`config.mk`:
```
export PLATFORM = asap7
export DESIGN_NAME = seven_seg_reader
export DESIGN_NICKNAME = d
export VERILOG_FILES = /design/src/rtl/seven_seg_reader.sv
export SDC_FILE = /design/constraint.sdc
export NUM_CORES = 1
export LEC_CHECK = 0
export BUFFER_PORTS_ARGS = -buffer_cell BUFx2_ASAP7_75t_R
export CORE_MARGIN = 1.2
export CORE_UTILIZATION = 50
export CORNER = BC
export DETAILED_ROUTE_END_ITERATION = 8
export PLACE_DENSITY_LB_ADDON = 0.05
export SYNTH_ARGS = -nofsm -noshare
export SYNTH_HDL_FRONTEND = slang
export SYNTH_SLANG_ARGS = --single-unit
export TNS_END_PERCENT = 1
```
`constraint.sdc`:
```
# times in ps, capacitances in fF
create_clock -name clk -period 272 [get_ports clk]
set_input_delay 27.2 -clock clk [delete_from_list [all_inputs] [get_ports clk]]
set_output_delay 27.2 -clock clk [all_outputs]
set_load 10 [all_outputs]
```
`src/rtl/seven_seg_reader.sv`:
```
// Reads a time-multiplexed 4-digit 7-segment bus back into a 16-bit word.
// Debounces each digit, decodes the segment pattern, and emits one valid pulse per complete frame.
module seven_seg_reader #(
    parameter int unsigned STABLE_CYCLES  = 4,
    parameter int unsigned TIMEOUT_CYCLES = 65535
) (
    input  logic        clk,
    input  logic        reset,
    input  logic [6:0]  seg_in,
    input  logic [3:0]  dig_sel,
    output logic [15:0] value,
    output logic        valid,
    output logic        frame_err,
    output logic        timeout
);

    localparam int unsigned SEG_W  = 7;
    localparam int unsigned DIG_W  = 4;
    localparam int unsigned BUS_W  = SEG_W + DIG_W;
    localparam int unsigned NIB_W  = 4;
    localparam int unsigned STAB_W = 8;
    localparam int unsigned IDLE_W = 20;

    localparam logic [STAB_W-1:0] STAB_LAST = STAB_W'(STABLE_CYCLES - 1);
    localparam logic [IDLE_W-1:0] IDLE_LAST = IDLE_W'(TIMEOUT_CYCLES - 1);
    localparam logic [IDLE_W-1:0] IDLE_PRE  = IDLE_W'(TIMEOUT_CYCLES - 2);

    logic [BUS_W-1:0]              s1, s2, prev;
    logic [STAB_W-1:0]             stab, stab_n;
    logic                          armed, armed_n;
    logic [DIG_W-1:0][NIB_W-1:0]   slots, slots_n;
    logic [DIG_W-1:0]              mask, mask_n, errmask, errmask_n;
    logic [IDLE_W-1:0]             idle, idle_n;

    logic [DIG_W-1:0]  dig_c;
    logic [NIB_W-1:0]  nib_c;
    logic              bad_c, changed_c, onehot_c, capture_c, complete_c, expire_c, err_any_c;

    // Inverse of the team encoder; {error, nibble}. All-segments-on always reads as 8.
    function automatic logic [NIB_W:0] decode(input logic [SEG_W-1:0] pat);
        case (pat)
            7'b1111110: decode = 5'h00;
            7'b0110000: decode = 5'h01;
            7'b1101101: decode = 5'h02;
            7'b1111001: decode = 5'h03;
            7'b0110011: decode = 5'h04;
            7'b1011011: decode = 5'h05;
            7'b1011111: decode = 5'h06;
            7'b1110000: decode = 5'h07;
            7'b1111111: decode = 5'h08;
            7'b1110011: decode = 5'h09;
            7'b1110111: decode = 5'h0A;
            7'b0011111: decode = 5'h0B;
            7'b1111000: decode = 5'h0C;
            7'b1100111: decode = 5'h0D;
            7'b0000000: decode = 5'h0E;
            default:    decode = 5'h10;
        endcase
    endfunction

    // Stability tracking, capture, frame assembly and idle timeout.
    always_comb begin
        stab_n    = stab;
        armed_n   = armed;
        slots_n   = slots;
        mask_n    = mask;
        errmask_n = errmask;
        idle_n    = idle;

        dig_c              = s2[DIG_W-1:0];
        {bad_c, nib_c}     = decode(s2[BUS_W-1:DIG_W]);
        changed_c          = (s2 != prev);
        onehot_c           = (dig_c != '0) && ((dig_c & (dig_c - DIG_W'(1))) == '0);
        capture_c          = !changed_c && armed && (stab == STAB_LAST) && onehot_c;
        expire_c           = !capture_c && (mask != '0) && (idle == IDLE_PRE);

        if (changed_c) begin
            stab_n  = '0;
            armed_n = 1'b1;
        end else if (stab != '1) begin
            stab_n = stab + STAB_W'(1);
        end

        if (capture_c) begin
            armed_n = 1'b0;
            for (int k = 0; k < int'(DIG_W); k++) begin
                if (dig_c[k]) begin
                    slots_n[k]   = nib_c;
                    mask_n[k]    = 1'b1;
                    errmask_n[k] = bad_c;
                end
            end
        end

        complete_c = capture_c && (mask_n == '1);
        err_any_c  = |errmask_n;

        if (capture_c || expire_c) begin
            idle_n = '0;
        end else if (idle != IDLE_LAST) begin
            idle_n = idle + IDLE_W'(1);
        end

        if (complete_c || expire_c) begin
            mask_n    = '0;
            errmask_n = '0;
        end
    end

    always_ff @(posedge clk or posedge reset) begin
        if (reset) begin
            s1        <= '0;
            s2        <= '0;
            prev      <= '0;
            stab      <= '0;
            armed     <= 1'b0;
            slots     <= '0;
            mask      <= '0;
            errmask   <= '0;
            idle      <= '0;
            value     <= '0;
            valid     <= 1'b0;
            frame_err <= 1'b0;
            timeout   <= 1'b0;
        end else begin
            s1        <= {seg_in, dig_sel};
            s2        <= s1;
            prev      <= s2;
            stab      <= stab_n;
            armed     <= armed_n;
            slots     <= slots_n;
            mask      <= mask_n;
            errmask   <= errmask_n;
            idle      <= idle_n;
            if (complete_c) begin
                value <= slots_n;
            end
            valid     <= complete_c;
            frame_err <= complete_c && err_any_c;
            timeout   <= expire_c;
        end
    end

endmodule

```
==> After elaboration in Yosys (flattened, before gate mapping) <==
Cells that the tools add are included.
{ "totals": {"out_inout_bits": 19, "in_bits": 13, "ff_bits": 105, "wordCells": 84} }
{ "op_classes": {"eq_ne": 20, "muxes": 24, "addsub": 3, "bitwise": 1, "reduce_logical": 20} }
{ "ops": {"columns": ["operator", "n"], "rows": [
  ["equality test 7 bit (second input constant)", 11],
  ["case mux 5 bit (15 select lines)", 1],
  ["two-way mux 20 bit", 2],
  ["two-way mux 4 bit", 8],
  ["adder 20 x 1 -> 20 bit (second input constant)", 1],
  ["equality test 20 x 16 -> 1 bit (second input constant)", 1],
  ["!= test 20 x 16 -> 1 bit (second input constant)", 1],
  ["two-way mux 16 bit", 1],
  ["two-way mux 8 bit", 2],
  ["equality test 7 x 6 -> 1 bit (second input constant)", 2],
  ["!= test 11 bit", 1],
  ["two-way mux 1 bit", 10],
  ["adder 8 x 1 -> 8 bit (second input constant)", 1],
  ["equality test 8 x 2 -> 1 bit (second input constant)", 1],
  ["logical AND 1 bit", 8],
  ["!= test 8 bit (second input constant)", 1],
  ["nonzero test 4 bit", 2],
  ["equality test 7 x 5 -> 1 bit (second input constant)", 1],
  ["logical NOT 7 bit", 1],
  ["nonzero test 2 bit", 3],
  ["bitwise AND 4 bit", 1],
  ["equality test 4 bit (second input constant)", 1],
  ["logical NOT 4 bit", 1],
  ["OR reduction 4 bit", 1],
  ["other kinds (3)", 5]
]} }

==> Depth between registers and ports, before layout <==
Gate-level depths: netlist of the first run.
{ "depth": {"word_depth": 10, "depth_mapped": 10} }

==> Worst setup path before layout of the first run <==
No wires, ideal clock.
{ "synth_timing": {"path_kind": "register to register", "from": "reg idle[0]", "to": "reg idle[18]", "n_path_buf": 0, "synth_period_minus_slack_ps": 263.0, "setup_slack_ps": 9.0, "path_stages_with_launch": 8, "required_time_ps": 257.4, "arrival_ps": 248.4, "cell_sequence": "DFFASRHQNx1 -> OR3x1 -> OR3x2 -> OR3x2 -> OR3x1 -> OR3x1 -> XOR2x2 -> AND2x2"} }
{ "synth_between": {"elab_chain_len": 4} }
{ "synth_rtl": {"columns": ["element", "line", "source"], "rows": [
  ["start: declaration", "33", "logic [IDLE_W-1:0] idle, idle_n;"],
  ["start signal: assignment", "134", "idle <= idle_n;"],
  ["branches (longest 4 deep; another with adder 20 x 1 -> 20 bit)", null, null]
]} }
Several ways; the timed one is not identified. The select of a mux whose other input is x is not followed.
A chain may end at the register's enable or synchronous reset.

==> Final worst setup path of the first run <==
{ "layout_timing": {"from": "reg s2[2]", "to": "reg idle[14]"} }
{ "layout_between": {"elab_chain_len": 10} }
{ "layout_rtl": {"columns": ["element", "line", "source"], "rows": [
  ["start: declaration", "28", "logic [BUS_W-1:0] s1, s2, prev;"],
  ["start signal: assignment", "113", "s2 <= '0;"],
  ["start signal: assignment", "127", "s2 <= s1;"],
  ["subtractor 4 x 1 -> 4 bit or != test 11 bit (tied branches)", "73, 72", null],
  ["bitwise AND 4 bit or logical NOT 1 bit (tied branches)", "73, 74", null],
  ["logical NOT 4 bit or logical AND 1 bit (tied branches)", "73, 74", null],
  ["logical AND 1 bit, on equally long branches", "73, 74", null],
  ["logical AND 1 bit (*)", "74", "capture_c = !changed_c && armed && (stab == STAB_LAST) && onehot_c;"],
  ["logical NOT 1 bit", "75", "expire_c = !capture_c && (mask != '0) && (idle == IDLE_PRE);"],
  ["logical AND 1 bit (2 in a row)", "75", null],
  ["logical OR 1 bit (*)", "98", "if (capture_c || expire_c) begin"],
  ["two-way mux 20 bit or nonzero test 2 bit (tied branches)", null, null]
]} }
Every way passes the cells marked *; elsewhere a longest branch is shown, timed or not.

==> results of run 1 <==
-- synth_stat cells (all sizes together) (7+ instances only) --
master	count
AND2	30
OAI21	7
OR4	7
INV	57
XOR2	22
NAND2	22
OR3	25
AND3	15
BUF	15
AND4	13
AO21	24
OA211	7
DFFASRHQN	105
OA21	29
NOR2	13
-- kinds of logic after synthesis --
kind of cell / Yosys count
flops: 105
buf+inv: 72
compound gates: 80
other cells: 1
simple gates: 136
xor+xnor: 27
-- power by group through the flow --
stage               Sequential [uW]  Clock [uW]  Combinational, uW
finish                          378         315               77.0
global route                    379         338               81.6
CTS                             378         322               76.4
detailed placement              390           0               65.7
global placement                390           0               65.2
floorplan                       391           0               55.1
-- layout make-up --
class / count / area (um2)
fill: 733 / 52.42
sequential: 105 / 39.80
multi-input combinational: 243 / 25.57
timing repair buffer: 86 / 6.576
tie: 105 / 4.593
inverter: 57 / 2.537
tap: 86 / 2.508
clock inverter: 7 / 1.123
clock buffer: 9 / 0.9185
-- per-stage QoR --
stage	cells	hold WS [ps]	cell area [um2]	utilization, %	power (uW)
floorplan	525	17.23	74.26	-	446.3
global route	698	4.224	83.63	61.47	798.8
global placement	648	28.27	79.11	58.15	455.5
CTS	698	5.506	83.63	61.47	776.7
finish	698	2.080	83.63	61.47	770.4
detailed placement	648	28.32	79.11	58.15	456.2
-- layout by cell type (no fill, tap or decap), types with 7 or more instances in the layout --
| master | n |
|---|---|
| XOR2x2 | 20 |
| OA21x2 | 29 |
| BUFx3 | 21 |
| AND4x1 | 10 |
| NAND2x1 | 22 |
| DFFASRHQNx1 | 105 |
| OR3x1 | 17 |
| OA211x2 | 7 |
| AND2x2 | 30 |
| AO21x1 | 24 |
| NOR2x1 | 13 |
| BUFx2 | 65 |
| TIEHIx1 | 105 |
| AND3x1 | 14 |
| INVx1 | 55 |
| BUFx4 | 9 |
| OAI21x1 | 7 |
-- critical path, delay by kind of cell (launching register included) --
| kind | cells | cell delay (ps) |
|---|---|---|
| AND/OR/NAND/NOR | 3 | 66 |
| buffers and inverters | 2 | 28 |
| flip-flops | 1 | 59 |
| XOR/XNOR | 1 | 26 |
| AO/OA/AOI/OAI | 2 | 65 |
-- state kept, by name (all words and copies together), names as in the netlist, 4 cells and up --
signal,cells
errmask,4
idle,20
mask,4
prev,11
s1,11
s2,11
slots,16
stab,8
value,16
-- metal layers --
metal | vias to the layer above | GRT usage [%] | share of wire, %
M1 | 1641 | - | -
M6 | 0 | 0 | 0
M4 | 25 | 3.075 | 7.9
M3 | 178 | 14.94 | 51
M2 | 2426 | 15.88 | 39
M5 | 0 | 1.670 | 1.5
M7 | - | 0 | 0
-- what timing repair did --
item / 4_1_cts / 5_1_grt
endpoints found under the hold margin: 40 / 0
resized for setup: 0 / 0
hold buffers: 34 / 0
-- worst paths after layout --
check,from,slack [ps],cells after the start,endpoint
worst max-delay path,s2[2],18,8,idle[14]
worst min-delay path,reset,2,3,frame_err
worst max register to register,s2[2],18,8,idle[14]
worst min register to register,s1[3],31,1,s2[3]
max in group asynchronous,reset,184,4,prev[7]
min in group clk,seg_in[5],7,4,s1[9]
==> impl_metrics.env, run 1 <==
export IMPL_seq_power_share_pct=49.1
export IMPL_drive_gt1_share_pct=35.29
export IMPL_vias_per_cell=6.117
export IMPL_p_clk_share_pct=40.9
export IMPL_port_buffers=31
export IMPL_crit_slowest_cell="DFFASRHQNx1"
export IMPL_synth_comb_area_leader="simple AND/OR/NAND/NOR gates"
export IMPL_tns_ps=0
export IMPL_cpPeakStageDelay_ps=59
export IMPL_synth_fa_ha_area_share_pct=0
export IMPL_cp_cell_sequence="XOR2x2, OR4x1, NOR3x1, BUFx3, AND4x1, INVx1, OA21x2, OA211x2"
export IMPL_hp_class="primary input to async pin"
export IMPL_final_hold_viol_count=0
export IMPL_die_h_um=14.21
export IMPL_synth_compound_area_share_pct=12.19
export IMPL_ys_ff_latch=105
export IMPL_grt_use_total_pct=7.260
export IMPL_cts_inserted_buffers=9
export IMPL_synth_xor_area_share_pct=6.254
export IMPL_clock_fmax_mhz=3936
export IMPL_leakage_uw=0.04075
export IMPL_cts_buffer_depth=2
export IMPL_pre_cts_slack_ps=22.72
export IMPL_avgRoutedWirePerCell_um=1.599
export IMPL_grt_max_degree=33
export IMPL_critPathMaxFanout=19
export IMPL_insertion_delay_ps=52
export IMPL_fin_crit_ps=254.1
export IMPL_totalWireLength_um=1116
export IMPL_fin_crit_sh_pct=93.41
export IMPL_cts_tree="done"
export IMPL_power_switching_uw=265.4
export IMPL_setup_violations=0
export IMPL_vias=4270
export IMPL_gr_total_overflow=0
export IMPL_slew_headroom_pct=64.99
export IMPL_drt_iter0_drc=79
export IMPL_synth_area_um2=69.71
export IMPL_htreeDepth=3
export IMPL_die_w_um=14.21
export IMPL_yosysSeqAreaShare_pct=57.10
export IMPL_crit_path_start_kind="flop"
export IMPL_dieArea_um2=201.8
export IMPL_p_sw_share_pct=34.46
export IMPL_ios=32
export IMPL_tightestPinTransition_ps=112.0
export IMPL_cts_sinks=105
export IMPL_rows=43
export IMPL_combPwrFrac_pct=10.0
export IMPL_vdd_drop_max_uv=3773
export IMPL_ys_async_sr_fraction_pct=100.0
export IMPL_clk_pin_slew_ps=24
export IMPL_postCtsSetupBuffers=0
export IMPL_syn_avg_cell_area_um2=0.1656
export IMPL_drv_cap=0
export IMPL_wl_m2_um=438
export IMPL_gp_congestion=0.5477
export IMPL_m4_length_um=88
export IMPL_rsz0062_at_grt="no"
export IMPL_drt_pass1_iterations=2
export IMPL_synth_simple_area_share_pct=18.24
export IMPL_dr_wl_m3_um=572
export IMPL_n_antenna_cell=0
export IMPL_layout_setup_ws_ps=17.93
export IMPL_root_buffer="BUFx4"
export IMPL_p_per_area_nw_per_um2=9211
export IMPL_postRouteAntennaNets=0
export IMPL_ys_top_cells_by_area="DFFASRHQNx1 57%, XOR2x2 4.6%, OA21x2 4.2%, AND2x2 3.8%, INVx1 3.5%"
export IMPL_arrival_ps=301
export IMPL_netlist_instances=421
export IMPL_grt_pass1_wl_um=1871
export IMPL_status="finished clean"
export IMPL_required_ps=319
export IMPL_synth_flop_cell="DFFASRHQNx1"
export IMPL_crit_type="flop to flop"
export IMPL_ys_types=36
export IMPL_dp_hpwl_um=780.9
export IMPL_ys_warn_count=1
export IMPL_drc=0
export IMPL_post_synth_top_area_cell="DFFASRHQNx1"
export IMPL_initial_core_util_pct=51.24
export IMPL_intPower_uw=504.9
export IMPL_fin_nets=620
export IMPL_slew_viol_final=0
export IMPL_areaGrowthSynthToFinish_pct=19.97
export IMPL_coreArea_um2=136.0
export IMPL_grt_pass1_vias=3998
export IMPL_netlist_area_leader_share_pct=57.10
export IMPL_finClkSkew_ps=4.540
export IMPL_cp_end_kind="flop"
(Power assumes the default switching activity.)
==> run 2: changes to the inputs <==
--- a/config.mk
+++ b/config.mk
@@ -7,7 +7,7 @@
 export LEC_CHECK = 0
 export BUFFER_PORTS_ARGS = -buffer_cell BUFx2_ASAP7_75t_R
 export CORE_MARGIN = 1.2
-export CORE_UTILIZATION = 50
+export CORE_UTILIZATION = 55
 export CORNER = BC
 export DETAILED_ROUTE_END_ITERATION = 8
 export PLACE_DENSITY_LB_ADDON = 0.05
==> run 2 against run 1 <==
Sequential share of layout area is 0.12 points higher. Routed wire length is 0.54% lower. Global-route usage is 0.57 points higher. Hold slack better by 1.8 ps. Clock-buffer cell count is 1 higher. Largest cell class unchanged.
==> impl_metrics.env, run 2 (synthesized netlist as in run 1, its figures left out) <==
export IMPL_grt_pass1_wl_um=1850
export IMPL_cts_inserted_buffers=9
export IMPL_cp_num_buf_inv=2
export IMPL_vdd_drop_max_uv=7386
export IMPL_drive_gt1_share_pct=35.19
export IMPL_crit_family="simple AND/OR/NAND/NOR gates"
export IMPL_totalWireLength_um=1110
export IMPL_initial_core_util_pct=56.33
export IMPL_dieArea_um2=186.5
export IMPL_drv_cap=0
export IMPL_gr_total_overflow=0
export IMPL_die_w_um=13.66
export IMPL_n_antenna_cell=0
export IMPL_tightestPinTransition_ps=112.4
export IMPL_fin_crit_sh_pct=93.39
export IMPL_final_hold_viol_count=0
export IMPL_reg2reg_to="value[0]"
export IMPL_port_buffers=31
export IMPL_fin_crit_ps=254.0
export IMPL_postRouteAntennaNets=0
export IMPL_required_ps=309
export IMPL_regMostFlops="idle"
export IMPL_p_per_area_nw_per_um2=9233
export IMPL_r2r_cells=8
export IMPL_largest_reg_flops=20
export IMPL_tns_ps=0
export IMPL_cts_buffer_depth=2
export IMPL_avgRoutedWirePerCell_um=1.602
export IMPL_areaGrowthSynthToFinish_pct=19.66
export IMPL_ios=32
export IMPL_drc=0
export IMPL_vias=4285
export IMPL_slew_viol_final=0
export IMPL_crit_slowest_cell="DFFASRHQNx1"
export IMPL_post_place_cells=644
export IMPL_drt_iter0_drc=107
export IMPL_arrival_ps=291
export IMPL_cts_tree="done"
export IMPL_clock_fmax_mhz=3937
export IMPL_fin_nets=620
export IMPL_crit_type="flop to flop"
export IMPL_coreArea_um2=123.7
export IMPL_grt_use_total_pct=7.832
export IMPL_vias_per_cell=6.183
export IMPL_reg_top3="idle: 20 flops, slots: 16 flops, value: 16 flops"
export IMPL_rows=41
export IMPL_setup_violations=0
export IMPL_cpPeakStageDelay_ps=51
export IMPL_root_buffer="BUFx4"
export IMPL_postCtsSetupBuffers=0
export IMPL_rrSetupSlack_ps=18
export IMPL_die_h_um=13.66
export IMPL_grt_pass1_vias=3980
export IMPL_drt_pass1_iterations=4
export IMPL_critPathMaxFanout=18
export IMPL_hold_worst_slack_ps=3.843
export IMPL_leakage_uw=0.04081
export IMPL_status="finished clean"
export IMPL_cp_cell_sequence="AND4x1, AND4x2, AND3x1, NAND2x1, OR3x4, INVx3, BUFx3, AO21x1"
export IMPL_finClkSkew_ps=4.526
export IMPL_rsz0062_at_grt="no"
export IMPL_htreeDepth=3
export IMPL_grt_max_degree=42
export IMPL_clk_pin_slew_ps=23
export IMPL_cts_sinks=105
export IMPL_mostFrequentLayoutCells="105 x DFFASRHQNx1, 105 x TIEHIx1, 65 x BUFx2"
export IMPL_crit_path_start_kind="flop"
export IMPL_worstReg2RegStart="stab[3]"
export IMPL_slew_headroom_pct=64.87
export IMPL_gp_congestion=0.5338
export IMPL_cp_end_kind="flop"
export IMPL_hp_class="primary input to async pin"
export IMPL_final_cells=693
export IMPL_dp_hpwl_um=778.2
export IMPL_insertion_delay_ps=51
run 2: changes by cell type in the layout (fill, tap and decap cells not counted):
| cell | previous run | this run |
|---|---|---|
| CKINVDCx5p33 | 2 | 1 |
| BUFx6f | 0 | 2 |
| INVx3 | 2 | 1 |
| INVx4 | 0 | 4 |
| BUFx12 | 0 | 1 |
| INVx5 | 4 | 0 |
| BUFx3 | 21 | 19 |
run 2: worst max path at each step:
stage / endpoint / from / cells past startpoint / slack (ps)
after floorplan: idle[18] / idle[0] / 7 / 9
after global placement: value[0] / stab[3] / 8 / 24
after detailed placement: value[0] / stab[3] / 8 / 22
after CTS: value[0] / stab[3] / 8 / 18
after global routing: value[0] / stab[3] / 8 / 10
final: value[0] / stab[3] / 8 / 18
run 2: area by class of cell:
cell class | instances | area, um2
clock buffers | 10 | 1.152
multi-input cells | 243 | 25.57
tie cells | 105 | 4.593
fillers | 615 | 40.33
clock inverters | 5 | 0.6707
repair buffers | 86 | 6.692
inverters | 57 | 2.537
well taps | 82 | 2.391
flip-flops and latches | 105 | 39.80
run 2: routing by layer:
| metal | wire length (um) | up-vias | global-route usage (%) |
|---|---|---|---|
| M1 | - | 1640 | - |
| M3 | 568 | 197 | 15.69 |
| M7 | 0 | - | 0 |
| M2 | 429 | 2417 | 17.96 |
| M5 | 25 | 0 | 2.642 |
| M4 | 85 | 31 | 2.382 |
| M6 | 0 | 0 | 0 |
run 2: tightest hold or removal path, cell delays in order:
cell and delay (ps):
BUFx2 10, BUFx2 13, INVx2 34
run 2: repair_timing:
item | 4_1_cts | 5_1_grt
gates resized for setup | 0 | 0
hold buffers | 34 | 0
endpoints found under the setup margin | 0 | 0
endpoints found under the hold margin | 29 | 0
run 2: stage by stage:
step | area (um2) | power [uW] | worst slack, ps | utilization [%]
6_report | 83.41 | 770.1 | 17.98 | 67.41
5_1_grt | 83.41 | 797.5 | 10.49 | 67.41
4_1_cts | 83.41 | 773.9 | 17.68 | 67.41
2_1_floorplan | 74.26 | 446.3 | 9.002 | -
3_3_place_gp | 79.11 | 456.4 | 24.04 | 63.93
3_5_place_dp | 79.11 | 457.2 | 21.73 | 63.93
run 2: report_power, final:
part,switching [uW],internal [uW]
Sequential,6.00,372
Clock,196,117
Combinational,46.1,32.2
